File: src/rtl/procesador_pkg.sv
// procesador_pkg: address width, sequential fetch step and fetch-stage state encoding.
package procesador_pkg;
    localparam int ADDR_W = 64;
    localparam logic [ADDR_W-1:0] PC_STEP = 64'd4;
    typedef enum logic {IDLE, REQ} estado_t;
endpackage

File: src/rtl/sumador_pc.sv
// sumador_pc: combinational PC incrementer, wraps modulo 2^ADDR_W.
module sumador_pc
    import procesador_pkg::*;
#(
    parameter logic [ADDR_W-1:0] STEP = procesador_pkg::PC_STEP
) (
    input  logic [ADDR_W-1:0] pc,
    output logic [ADDR_W-1:0] pc_mas4
);
    assign pc_mas4 = pc + STEP;
endmodule

File: src/rtl/contador_programa.sv
// contador_programa: program counter and fetch request handshake with branch redirect.
// PC_ALIGN_CHECK_EN rejects misaligned redirect targets and raises the sticky pc_error.
module contador_programa
    import procesador_pkg::*;
#(
    parameter logic [ADDR_W-1:0] RESET_ADDR = '0,
    parameter logic [ADDR_W-1:0] PC_STEP    = procesador_pkg::PC_STEP
) (
    input  logic              clk,
    input  logic              reset_n,
    input  logic              stall,
    input  logic              salto_tomado,
    input  logic [ADDR_W-1:0] result_suma,
    input  logic              im_ready,
    output logic [ADDR_W-1:0] bus_direccion_im,
    output logic              im_valid,
    output logic [ADDR_W-1:0] pc_mas4,
    output logic              pc_error
);
    estado_t           state, state_next;
    logic [ADDR_W-1:0] pc_next, pend_addr, pend_addr_next;
    logic              pend_valid, pend_valid_next, handshake, target_ok;

    sumador_pc #(.STEP(PC_STEP)) u_sumador (
        .pc      (bus_direccion_im),
        .pc_mas4 (pc_mas4)
    );

`ifdef PC_ALIGN_CHECK_EN
    assign target_ok = salto_tomado & (result_suma[1:0] == 2'b00);
    always_ff @(posedge clk or negedge reset_n)
        if (!reset_n) pc_error <= 1'b0;
        else if (salto_tomado && result_suma[1:0] != 2'b00) pc_error <= 1'b1;
`else
    assign target_ok = salto_tomado;
    assign pc_error  = 1'b0;
`endif

    assign im_valid  = (state == REQ);
    assign handshake = im_valid & im_ready;

    always_comb begin
        state_next      = state;
        pc_next         = bus_direccion_im;
        pend_addr_next  = pend_addr;
        pend_valid_next = pend_valid;
        if (state == IDLE) begin
            pc_next    = target_ok ? result_suma : bus_direccion_im;
            state_next = stall ? IDLE : REQ;
        end else if (handshake) begin
            pc_next         = target_ok ? result_suma : pend_valid ? pend_addr : pc_mas4;
            pend_valid_next = 1'b0;
            state_next      = stall ? IDLE : REQ;
        end else if (target_ok) begin
            // request outstanding: address must stay frozen, so park the target
            pend_addr_next  = result_suma;
            pend_valid_next = 1'b1;
        end
    end

    always_ff @(posedge clk or negedge reset_n)
        if (!reset_n) begin
            state            <= IDLE;
            bus_direccion_im <= RESET_ADDR;
            pend_addr        <= '0;
            pend_valid       <= 1'b0;
        end else begin
            state            <= state_next;
            bus_direccion_im <= pc_next;
            pend_addr        <= pend_addr_next;
            pend_valid       <= pend_valid_next;
        end
endmodule

File: config.mk
export PLATFORM = asap7
export DESIGN_NAME = contador_programa
export DESIGN_NICKNAME = d
export VERILOG_FILES = /design/src/rtl/procesador_pkg.sv /design/src/rtl/sumador_pc.sv /design/src/rtl/contador_programa.sv
export SDC_FILE = /design/constraint.sdc
export NUM_CORES = 1
export LEC_CHECK = 0
export BUFFER_PORTS_ARGS = -buffer_cell BUFx2_ASAP7_75t_R
export CORE_ASPECT_RATIO = 1.1
export CORE_UTILIZATION = 57
export CORNER = BC
export DETAILED_ROUTE_END_ITERATION = 6
export GPL_TIMING_DRIVEN = 0
export PLACE_DENSITY = 0.84
export SETUP_SLACK_MARGIN = 10.0
export SYNTH_ARGS = -nofsm -noshare
export SYNTH_HDL_FRONTEND = slang
export SYNTH_SLANG_ARGS = --single-unit
File: constraint.sdc
# times in ps, capacitances in fF
create_clock -name clk -period 390 [get_ports clk]
set_clock_uncertainty 15 [all_clocks]
set_input_delay 117 -clock clk [delete_from_list [all_inputs] [get_ports clk]]
set_output_delay 117 -clock clk [all_outputs]
set_load 5 [all_outputs]
**Yosys cells after proc, flatten, opt, wreduce, memory -nomap -nowiden**

Cells that the tools add are included.

- Logic and storage cells: 23
- Register bits after elaboration: 130
- Bits of input ports: 69

- Add/sub/neg operators: 1
- Equal/unequal tests: 1
- Mux-type cells: 10
- Bitwise operators: 2
- Reductions and logical operators: 5

Operator list:

| operator | number |
|---|---|
| $mux W64 | 5 |
| $add A64 B3 Y64 const B | 1 |
| $mux W1 | 5 |
| $reduce_and A2 Y1 | 2 |
| $reduce_bool A2 Y1 | 2 |
| $reduce_and A3 Y1 | 1 |
| $ne A2 B1 Y1 const B | 1 |
| $and A1 B1 Y1 | 1 |
| $not A1 Y1 | 1 |

**Longest topological paths before layout**

Gate-level depths: netlist of run 1.

- Word-level depth: 5
- Depth in mapped cells: 8

**By module**

A second synthesis of run 1 with hierarchy kept.

- Cell total of the unflattened synthesis: 1,058
- Area, all modules: 139.618 sq um

Modules (own cells, without submodules):

| module | cells each | times used | area an instance (sq um) |
|---|---|---|---|
| contador_programa | 865 | 1 | 116.684 |
| sumador_pc | 193 | 1 | 22.934 |

**Worst setup path before layout of run 1**

Ideal clock, no wire load.

- Kind: register to output
- From: reg bus_direccion_im[2]
- To: out pc_mas4[63]
- Path buffers: 2
- Arrival time: 264.4 ps
- Data required time: 258.0 ps
- Cell stages (with the launch flop): 8
- Path slack: -6.4 ps
- Cells stage by stage: DFFASRHQNx1 > OR4x1 > BUFx3 > OR4x1 > BUFx3 > OR3x1 > OR4x1 > XNOR2x2

- Longest elaborated chain between the ends: 1

Ends and longest elaborated chain:

| item | RTL line | RTL |
|---|---|---|
| start, declared | contador_programa.sv:15 | `output logic [ADDR_W-1:0] bus_direccion_im,` |
| start signal, assigned | contador_programa.sv:69 | `bus_direccion_im <= pc_next;` |
| $add A64 B3 Y64 | sumador_pc.sv:10 | `assign pc_mas4 = pc + STEP;` |
| end, declared | contador_programa.sv:17 | `output logic [ADDR_W-1:0] pc_mas4,` |

Every way passes these cells.

**Final worst setup path of run 1**

- From: reg bus_direccion_im[10]
- To: out pc_mas4[63]

The elaborated chain is that of the path after synthesis.

==> results of run 1 <==
[power by group through the flow]
| stage | logic, uW | clock network (uW) | registers, uW |
|---|---|---|---|
| CTS | 980 | 544 | 650 |
| global route | 1040 | 564 | 656 |
| detailed placement | 867 | 0 | 668 |
| floorplan | 645 | 0 | 652 |
| global placement | 857 | 0 | 670 |
| finish | 1020 | 552 | 652 |
[cell type report]
| class | count | area (um2) | share of cell area |
|---|---|---|---|
| flip-flops and latches | 130 | 49.3 | 0.297 |
| repair buffers | 284 | 26.7 | 0.161 |
| clock inverters | 12 | 1.34 | 0.00808 |
| well taps | 112 | 3.27 | 0.0197 |
| multi-input cells | 625 | 65.8 | 0.396 |
| inverters | 97 | 4.24 | 0.0255 |
| tie cells | 131 | 5.73 | 0.0345 |
| clock buffers | 20 | 4.01 | 0.0241 |
| plain buffers | 73 | 5.79 | 0.0348 |
[worst max-delay path, cell delays in order (launching register included)]
cell and delay, ps:
DFFASRHQNx1_ASAP7_75t_R 51, OR4x1_ASAP7_75t_R 35, OR4x1_ASAP7_75t_R 30, BUFx6f_ASAP7_75t_R 15
OR3x2_ASAP7_75t_R 33, OR4x2_ASAP7_75t_R 38, XNOR2x2_ASAP7_75t_R 24, BUFx6f_ASAP7_75t_R 14
[timing repair]
item	CTS	global route
setup buffers	61	27
setup endpoints to repair	52	57
pin swaps	72	37
resized for setup	177	21
[cells by family (layout without fill, tap and decap cells)]
logic type	Yosys count	in the layout	synth area share
AOI/OAI and AO/OA	305	305	0.273
xor gates and xnor gates	21	21	0.0273
buffers and inverters	170	486	0.0788
DFF	130	130	0.398
other	2	131	0.000707
and+or+nand+nor	299	299	0.222
[how the worst max path moves through the flow]
| stage | slack (ps) | start | cells after the start | to |
|---|---|---|---|---|
| 5_1_grt | -56 | bus_direccion_im[10] | 7 | pc_mas4[63] |
| 3_5_place_dp | -21 | bus_direccion_im[2] | 8 | pc_mas4[63] |
| 3_3_place_gp | -20 | bus_direccion_im[2] | 8 | pc_mas4[63] |
| 2_1_floorplan | -1 | bus_direccion_im[2] | 7 | pc_mas4[63] |
| 4_1_cts | -48 | bus_direccion_im[5] | 8 | pc_mas4[47] |
| 6_report | -52 | bus_direccion_im[10] | 7 | pc_mas4[63] |
[registers in the layout, summed over array words and instances, names as in the netlist]
| register | count |
|---|---|
| pend_addr | 64 |
| im_valid | 1 |
| bus_direccion_im | 64 |
| pend_valid | 1 |
[Yosys cell counts (7+ instances only)]
master and n:
NOR2x1_ASAP7_75t_R 73, OR4x1_ASAP7_75t_R 52, XNOR2x2_ASAP7_75t_R 19, OA21x2_ASAP7_75t_R 43, INVx1_ASAP7_75t_R 97, AND3x1_ASAP7_75t_R 15, DFFASRHQNx1_ASAP7_75t_R 130, AOI22x1_ASAP7_75t_R 10
AOI21x1_ASAP7_75t_R 23, OAI21x1_ASAP7_75t_R 12, AO21x1_ASAP7_75t_R 121, OR5x1_ASAP7_75t_R 7, NAND2x1_ASAP7_75t_R 49, OA211x2_ASAP7_75t_R 27, AO221x1_ASAP7_75t_R 53, AND2x2_ASAP7_75t_R 41
BUFx2_ASAP7_75t_R 68, OR3x1_ASAP7_75t_R 45, OR2x2_ASAP7_75t_R 12
[cells in the final DEF, fill, tap and decap left out, drive strengths merged]
cell type,Yosys,final
DFFASRHQN,130,130
OR3,45,45
OA211,27,27
BUF,73,377
INV,97,108
NOR2,73,73
AND4,1,1
OA22,5,5
AO32,2,2
CKINVDC,0,1
XOR2,1,1
OR4,52,52
OAI22,2,2
OR5,7,7
NAND2,49,49
NOR3,4,4
AOI22,10,10
OA222,1,1
AO222,1,1
AOI21,23,23
AO21,121,121
AND3,15,15
AND2,41,41
AOI221,2,2
AO221,53,53
OAI21,12,12
OA21,43,43
TIELO,1,1
AOI211,1,1
XNOR2,20,20
TIEHI,1,130
AO22,2,2
OR2,12,12
[through the flow]
stage,TNS [ps],util
after floorplan,-1.30,-
after global placement,-97.5,0.696
after detailed placement,-102,0.699
after CTS,-1425,0.772
after global routing,-1969,0.786
final,-1684,0.786
[per-layer routing]
metal  part of all wire  GRT usage  vias up
M4                 0.20     0.0748      252
M1                    -          -     4012
M3                 0.48      0.351     1654
M6              0.00073          0        0
M5                0.051     0.0551       11
M2                 0.26      0.365     6282
M7                    0          0        -
==> out/results.ini, run 1 <==
[die]
rows=56
dieArea_um2=280
pin_count=199
chipHeight_um=17.5
core_box_area_um2=211
floorplan.initialDensity=0.585
die_width_um=16.0

[power]
clock_power_share=0.248
power.combinational.fraction=0.458
leakagePower_uw=0.0913
pint_uw=1330
pnr_total_power_uw=2220
seq_power_share=0.293
power_density_mw_per_mm2=13400
vdd.ir_drop.worst_v=0.00430
swShare=0.403
total_switching_power_uw=897

[placement]
dp_worst_setup_slack_ps=-20.6
placement.io_buffers=197
post_dp_cell_area_um2=148
numPlacedInstances=1367
finalWeightedCongestion=0.636
place_hpwl_um=2890

[setup_path]
timing.critical_path.required_ps=258
timing.critical_path.fanout_max=6
rr_endpoint=bus_direccion_im[63]
origin_of_the_critical_flop_to_flop_path=bus_direccion_im[10]
ff2ff_path_depth=8
timing.critical_path.arrival_ps=310
nature_of_the_critical_path_startpoint=flip-flop
timing.setup.critical_path_class=reg -> out
rrSetupSlack_ps=100
timing.critical_path.to_type=output port

[sta]
max_freq_ghz=2.26
grt_setup_unrepaired=yes
hold_violations=0
slew-limit-headroom=0.617
max_slew_violation_total_from_the_final_report=0
timing.final.setup_violations=56
final_critical_path_setup_slack_ps=-52.4
period_needed_ps=442
worst-slew-pin-transition_ps=123
fin_crit_sh=1.13
hold_ws_ps=25.8

[route]
drt_pass1_iterations=4
sum_of_routed_wire_segments_on_m2_um=1070
wl_m4_um=846
viasPerCell=8.23
residual_antenna_violating_net_count_after_detailed_routing=0
detailedRoute.firstIterationViolations=392
wire_per_inst_um=2.78
postRouteWirelength_um=4130
drc=0
m3WireLength_um=1990
num_vias=12211

[outcome]
outcome=finished, violations left
violated_checks=negative setup slack

[yosys]
yosys_register_bits=130
syn-instance-count=927
synth.top_cells.by_area=DFFASRHQNx1_ASAP7_75t_R (40%), AO21x1_ASAP7_75t_R (8.6%), AO221x1_ASAP7_75t_R (6.2%), NOR2x1_ASAP7_75t_R (5.2%), OR4x1_ASAP7_75t_R (4.3%)
synth_flop_cell=DFFASRHQNx1_ASAP7_75t_R
synth.yosys.warnings=1
synth_top_cell_by_area=DFFASRHQNx1_ASAP7_75t_R
synth.cell_area_um2=124
synth_unique_cells=35
synth.yosys.seq_area_share=0.398
postSynthAreaPerCell_um2=0.134
async_reset_ff_frac=1.00
synth_top_area_share=0.398

[layout]
fin_cells=1484
nets=1428
nFillCells=959
layout-drive-gt1-share=0.408
syn_to_final_growth_pct=34.2
design_area_um2=166
num_antenna_cells=0

[worst_hold_path]
hp-class=reg -> reg
min_delay_path_depth=1
beginning_of_the_worst_hold_path=bus_direccion_im[1]
hold-path-endpoint=bus_direccion_im[1]

[clocking]
clock_tree.buffer_depth=2
cts.root.buffer_cell=BUFx4_ASAP7_75t_R
clkSlewWorstSetupHoldPaths_ps=14
hold_buffers=0
cts.sink_count=130
cts_tree=built
numCtsBuffers=17
clk_latency_ps=67
htree_levels=4

[global_routing]
globalRoute.totalOverflow=0
grt_first_pass_wirelength_um=5960
pin_count_of_the_biggest_net_entering_global_routing=50
global_route.usage.total=0.172
via_count_of_the_first_global_routing_pass=10708

[flow_run]
cap_violations=0

(Power assumes the default switching activity.)
==> run 2: changes to the inputs <==
--- a/config.mk
+++ b/config.mk
@@ -10,6 +10,7 @@
 export CORE_UTILIZATION = 57
 export CORNER = BC
 export DETAILED_ROUTE_END_ITERATION = 6
+export GPL_ROUTABILITY_DRIVEN = 0
 export GPL_TIMING_DRIVEN = 0
 export PLACE_DENSITY = 0.84
 export SETUP_SLACK_MARGIN = 10.0
==> constraint.sdc (replaced) <==
# times in ps, capacitances in fF
create_clock -name clk -period 430 [get_ports clk]
set_clock_uncertainty 15 [all_clocks]
set_input_delay 129 -clock clk [delete_from_list [all_inputs] [get_ports clk]]
set_output_delay 129 -clock clk [all_outputs]
set_load 5 [all_outputs]
==> out/results.ini, run 2 (synthesis results as in run 1) <==
[outcome]
outcome=finished, violations left
violated_checks=negative setup slack

[route]
drt_pass1_iterations=4  ; unchanged
wire_per_inst_um=2.79  ; +0.36%
viasPerCell=8.20  ; -0.32%
num_vias=12090  ; -0.99%
drc=0  ; unchanged
residual_antenna_violating_net_count_after_detailed_routing=0  ; unchanged
postRouteWirelength_um=4120  ; -0.31%
detailedRoute.firstIterationViolations=421  ; +7.4%

[power]
swShare=0.397  ; -0.00635
pint_uw=1210  ; -8.8%
power_density_mw_per_mm2=12200  ; -8.6%
power.combinational.fraction=0.455  ; -0.003
pnr_total_power_uw=2010  ; -9.8%
total_switching_power_uw=796  ; -11%
seq_power_share=0.294  ; about the same
clock_power_share=0.251  ; +0.003
vdd.ir_drop.worst_v=0.00356  ; -17%
leakagePower_uw=0.0881  ; -3.5%

[sta]
fin_crit_sh=1.06
max_slew_violation_total_from_the_final_report=0  ; unchanged
slew-limit-headroom=0.629  ; +0.0119
max_freq_ghz=2.20
fin_setup_tns_ps=-578  ; +1106 ps
period_needed_ps=455
grt_setup_unrepaired=yes
hold_violations=0  ; unchanged
timing.final.setup_violations=45  ; -20%
worst-slew-pin-transition_ps=119  ; -3.79 ps
hold_ws_ps=25.2  ; -0.582 ps
final_critical_path_setup_slack_ps=-25.2  ; +27.2 ps

[placement]
placement.io_buffers=197  ; unchanged
place_hpwl_um=2870  ; -0.54%

[setup_path]
timing.critical_path.arrival_ps=311  ; about the same
timing.setup.critical_path_class=reg -> out
timing.critical_path.fanout_max=5  ; -1
nature_of_the_critical_path_startpoint=flip-flop
timing.critical_path.required_ps=286  ; +28 ps
rrSetupSlack_ps=125  ; +24 ps
timing.critical_path.to_type=output port

[clocking]
clk_latency_ps=64  ; -3 ps
clkSlewWorstSetupHoldPaths_ps=12  ; -2 ps
hold_buffers=0  ; unchanged
clock_tree.buffer_depth=2  ; unchanged
cts_tree=built
cts.sink_count=130  ; unchanged
cts.root.buffer_cell=BUFx4_ASAP7_75t_R
htree_levels=4  ; unchanged
numCtsBuffers=17  ; unchanged

[layout]
nets=1418  ; -0.70%
layout_commonest_cell=BUFx2_ASAP7_75t_R
layout_common_cells=BUFx2_ASAP7_75t_R (213), DFFASRHQNx1_ASAP7_75t_R (130), TIEHIx1_ASAP7_75t_R (130)
largest_regs=bus_direccion_im x64, pend_addr x64
layout-drive-gt1-share=0.402  ; -0.00655
num_antenna_cells=0  ; unchanged
syn_to_final_growth_pct=32.4
nFillCells=1025  ; +6.9%

[die]
dieArea_um2=280  ; unchanged
die_width_um=16.0  ; unchanged
pin_count=199  ; unchanged
chipHeight_um=17.5  ; unchanged
rows=56  ; unchanged
core_box_area_um2=211  ; unchanged
floorplan.initialDensity=0.585  ; unchanged

[global_routing]
grt_first_pass_wirelength_um=5930  ; -0.54%
globalRoute.totalOverflow=0  ; unchanged
via_count_of_the_first_global_routing_pass=10577  ; -1.2%
pin_count_of_the_biggest_net_entering_global_routing=52  ; +4.0%
global_route.usage.total=0.172  ; about the same

[worst_hold_path]
hp-class=reg -> reg

[flow_run]
cap_violations=0  ; unchanged

-- run 2: routing by layer --
metal | GRT usage | wire length [um] | part of all wire | vias up
M7 | 0 | 0 | 0 | -
M6 | 0 | 4 | 0.00097 | 0
M5 | 0.0547 | 175 | 0.043 | 7
M4 | 0.0741 | 824 | 0.20 | 216
M3 | 0.354 | 2020 | 0.49 | 1579
M2 | 0.362 | 1090 | 0.27 | 6295
M1 | - | - | - | 3993
-- run 2: repair_timing --
item	in CTS	in global routing
setup buffers	62	14
pin swaps	61	35
setup endpoints to repair	49	46
resized for setup	137	25
-- run 2: path summary, 6_finish.rpt --
check / cells past startpoint / endpoint / start
worst max-delay path: 9 / pc_mas4[49] / bus_direccion_im[9]
worst min-delay path: 1 / bus_direccion_im[0] / bus_direccion_im[0]
worst max register to register: 12 / bus_direccion_im[33] / bus_direccion_im[9]
worst min register to register: 1 / bus_direccion_im[0] / bus_direccion_im[0]
max in group asynchronous: 2 / bus_direccion_im[34] / reset_n
min in group asynchronous: 1 / bus_direccion_im[57] / reset_n
-- run 2: power by group through the flow --
stage	clock, uW	combinational, uW	sequential (uW)
finish	504	913	590
global route	516	934	593
CTS	501	890	586
detailed placement	0	786	606
global placement	0	778	607
floorplan	0	585	591
-- run 2: area by class of cell --
cell class	instances	area, um2	share of cell area
clock buffers	23	4.43	0.0270
clock inverters	9	0.816	0.00498
tie cells	131	5.73	0.0350
multi-input cells	625	65.5	0.400
flip-flops and latches	130	49.3	0.301
inverters	97	4.24	0.0259
repair buffers	274	24.9	0.152
plain buffers	73	5.70	0.0348
well taps	112	3.27	0.0199
-- run 2: critical path, cell delays in order (launching register included) --
cell	delay (ps)
DFFASRHQNx1_ASAP7_75t_R	55
OR3x1_ASAP7_75t_R	29
OR4x1_ASAP7_75t_R	31
BUFx6f_ASAP7_75t_R	16
BUFx6f_ASAP7_75t_R	12
BUFx6f_ASAP7_75t_R	12
NOR3x2_ASAP7_75t_R	14
AND4x2_ASAP7_75t_R	31
XNOR2x2_ASAP7_75t_R	28
BUFx6f_ASAP7_75t_R	15
-- run 2: through the flow --
step                      utilization  std cells  cell area (um2)  setup WS, ps
after floorplan                     -       1056              129          21.6
after global placement          0.695       1365              147         -1.05
after detailed placement        0.698       1367              148         -3.13
after CTS                       0.767       1461              162         -21.7
after global routing            0.775       1474              164         -30.0
final                           0.775       1474              164         -25.2
==> run 3: changes to the inputs <==
--- a/config.mk
+++ b/config.mk
@@ -5,14 +5,15 @@
 export SDC_FILE = /design/constraint.sdc
 export NUM_CORES = 1
 export LEC_CHECK = 0
+export ABC_AREA = 1
 export BUFFER_PORTS_ARGS = -buffer_cell BUFx2_ASAP7_75t_R
 export CORE_ASPECT_RATIO = 1.1
-export CORE_UTILIZATION = 57
+export CORE_UTILIZATION = 58
 export CORNER = BC
 export DETAILED_ROUTE_END_ITERATION = 6
 export GPL_ROUTABILITY_DRIVEN = 0
 export GPL_TIMING_DRIVEN = 0
-export PLACE_DENSITY = 0.84
+export PLACE_DENSITY = 0.85
 export SETUP_SLACK_MARGIN = 10.0
 export SYNTH_ARGS = -nofsm -noshare
 export SYNTH_HDL_FRONTEND = slang
==> out/results.ini, run 3 <==
[sta]
max_freq_ghz=2.37  ; +7.9%
worst-slew-pin-transition_ps=140  ; +21.4 ps
timing.final.setup_violations=0  ; -100%
hold_ws_ps=32.8  ; +7.60 ps
slew-limit-headroom=0.562  ; -0.0669
hold_violations=0  ; unchanged
fin_crit_sh=0.981  ; -0.0771
fin_setup_tns_ps=0  ; +578 ps
period_needed_ps=422  ; -33.2 ps
max_slew_violation_total_from_the_final_report=0  ; unchanged
grt_setup_unrepaired=yes

[yosys]
postSynthAreaPerCell_um2=0.126  ; -5.9%
synth.yosys.seq_area_share=0.351  ; -0.0469
synth_top_area_share=0.351  ; -0.0469
synth.yosys.warnings=1  ; unchanged
synth.cell_area_um2=140  ; +13%
synth_unique_cells=25  ; -29%
synth_top_cell_by_area=DFFASRHQNx1_ASAP7_75t_R
post-synth-top-count-cell=NOR2x1_ASAP7_75t_R
yosys_register_bits=130  ; unchanged
syn-instance-count=1117  ; +20%
synth_common_cells=NOR2x1_ASAP7_75t_R (171), INVx1_ASAP7_75t_R (144), DFFASRHQNx1_ASAP7_75t_R (130)
async_reset_ff_frac=1.00  ; unchanged
synth_flop_cell=DFFASRHQNx1_ASAP7_75t_R
synth.top_cells.by_area=DFFASRHQNx1_ASAP7_75t_R (35%), NOR2x1_ASAP7_75t_R (11%), AOI21x1_ASAP7_75t_R (8.2%), NAND2x1_ASAP7_75t_R (6.0%), OA21x2_ASAP7_75t_R (5.6%)

[setup_path]
timing.critical_path.arrival_ps=278  ; -33 ps
timing.critical_path.to_type=output port
timing.critical_path.slowest_stage_cell=DFFASRHQNx1_ASAP7_75t_R
timing.critical_path.required_ps=286  ; about the same
path_delay_family=simple AND/OR/NAND/NOR gates
nature_of_the_critical_path_startpoint=flip-flop
cp_cell_sequence=NOR2x2, NAND2x2, NOR2x2, NAND2x2, NOR2x2, AOI21x1, NOR2x1, BUFx2
cpMostUsedCell=NOR2x2_ASAP7_75t_R
crit_buf_inv=1  ; -3
timing.setup.critical_path_class=reg -> out
timing.critical_path.fanout_max=6  ; +1
worst_path_largest_cell_delay_ps=51  ; -4 ps

[route]
residual_antenna_violating_net_count_after_detailed_routing=0  ; unchanged
num_vias=11794  ; -2.4%
detailedRoute.firstIterationViolations=228  ; -46%
drt_pass1_iterations=4  ; unchanged
wire_per_inst_um=2.34  ; -16%
postRouteWirelength_um=3840  ; -6.8%
viasPerCell=7.21  ; -12%
drc=0  ; unchanged

[placement]
placement.io_buffers=197  ; unchanged
place_hpwl_um=3000  ; +4.5%

[die]
core_box_area_um2=240  ; +13%
chipHeight_um=18.3  ; +4.9%
rows=60  ; +7.1%
pin_count=199  ; unchanged
die_width_um=16.8  ; +4.9%
floorplan.initialDensity=0.585  ; about the same
dieArea_um2=308  ; +10%

[layout]
largest_regs=bus_direccion_im x64, pend_addr x64
multi_input_comb_area_um2=80.1  ; +22%
nFillCells=1243  ; +21%
layout_common_cells=BUFx2_ASAP7_75t_R (247), NOR2x1_ASAP7_75t_R (169), INVx1_ASAP7_75t_R (144)
num_antenna_cells=0  ; unchanged
final-seq-area_um2=49.3  ; unchanged
layout_commonest_cell=BUFx2_ASAP7_75t_R
layout-drive-gt1-share=0.346  ; -0.0553
syn_to_final_growth_pct=24.0
nets=1574  ; +11%

[global_routing]
globalRoute.totalOverflow=0  ; unchanged
pin_count_of_the_biggest_net_entering_global_routing=59  ; +13%
via_count_of_the_first_global_routing_pass=10881  ; +2.9%
grt_first_pass_wirelength_um=5760  ; -2.7%
global_route.usage.total=0.149  ; -0.0235

[power]
vdd.ir_drop.worst_v=0.00393  ; +10%
leakagePower_uw=0.0874  ; -0.77%
power_density_mw_per_mm2=11200  ; -8.8%

[worst_hold_path]
hp-class=reg -> reg

[outcome]
outcome=finished, final reports clean

[clocking]
clkSlewWorstSetupHoldPaths_ps=12  ; about the same
clock_tree.buffer_depth=2  ; unchanged
cts.root.buffer_cell=BUFx4_ASAP7_75t_R
clk_latency_ps=65  ; about the same
numCtsBuffers=17  ; unchanged
cts.sink_count=130  ; unchanged
cts_tree=built
htree_levels=4  ; unchanged

[flow_run]
cap_violations=0  ; unchanged

## run 3: cell types whose count changed after synthesis, sizes merged, moves of 45 or more
cell,before,now
OR4,52,0
AO221,53,0
AND3,15,71
NAND2,49,107
AOI21,23,99
NOR2,73,193
OR3,45,0
INV,97,149
## run 3: worst reg2reg max path, stage by stage (launching register included)
cell and delay (ps):
DFFASRHQNx1_ASAP7_75t_R 60, INVx2_ASAP7_75t_R 15, NAND2x1_ASAP7_75t_R 11, NAND2x1_ASAP7_75t_R 42, INVx3_ASAP7_75t_R 26, BUFx2_ASAP7_75t_R 37
BUFx4f_ASAP7_75t_R 31, AOI22x1_ASAP7_75t_R 19
## run 3: metrics by stage
| stage | std cells | total power (uW) | util | cell area (um2) | worst slack (ps) |
|---|---|---|---|---|---|
| 2_1_floorplan | 1246 | 1200 | - | 146 | 80.0 |
| 3_3_place_gp | 1563 | 1400 | 0.683 | 164 | 63.0 |
| 3_5_place_dp | 1565 | 1410 | 0.686 | 164 | 61.4 |
| 4_1_cts | 1604 | 1910 | 0.711 | 170 | 9.16 |
| 5_1_grt | 1636 | 1990 | 0.725 | 174 | 3.08 |
| 6_report | 1636 | 1940 | 0.725 | 174 | 7.96 |
## run 3: final timing paths
kind,startpoint,endpoint,slack (ps),cells past startpoint
hold reg to reg,bus_direccion_im[34],bus_direccion_im[34],33,1
max in group asynchronous,reset_n,bus_direccion_im[33],229,3
min in group asynchronous,reset_n,pend_addr[20],52,1
setup / recovery,bus_direccion_im[2],pc_mas4[42],8,8
setup reg to reg,im_valid,bus_direccion_im[33],157,7
hold / removal,bus_direccion_im[34],bus_direccion_im[34],33,1
## run 3: area by class of cell
cell class                      count  area share
Clock inverter                      7     0.00327
Multi-Input combinational cell    774       0.461
Tap cell                          120      0.0201
Timing Repair Buffer              240       0.108
Inverter                          149      0.0380
Tie cell                          131      0.0330
Buffer                             62      0.0270
Sequential cell                   130       0.283
Clock buffer                       23      0.0261
## run 3: timing repair
action,4_1_cts,5_1_grt
hold buffers,0,0
gates resized for setup,0,18
endpoints found under the setup margin,35,35
setup buffers,9,32
pin swaps,0,18
gates cloned,0,0
endpoints found under the hold margin,0,0
## run 3: power breakdown
group          switching, uW  leakage, uW  internal (uW)
logic                    549       0.0675            331
clock network            196      0.00468            302
registers               71.9       0.0152            491
total                    817       0.0874           1120
## run 3: logic make-up (layout without fill, tap and decap cells)
| group | after synthesis | count (layout) | share of synthesized area |
|---|---|---|---|
| and+or+nand+nor | 394 | 394 | 0.260 |
| AOI/OAI and AO/OA | 344 | 344 | 0.266 |
| buffers and inverters | 211 | 481 | 0.0805 |
| DFF | 130 | 130 | 0.351 |
| xor gates and xnor gates | 36 | 36 | 0.0412 |
| other | 2 | 131 | 0.000624 |
## run 3: layer usage
layer	wire length, um	GRT usage	vias to the layer above
M6	0	0	0
M5	151	0.0412	0
M3	1970	0.315	1118
M1	-	-	4241
M4	571	0.0409	164
M2	1140	0.328	6271
M7	0	0	-
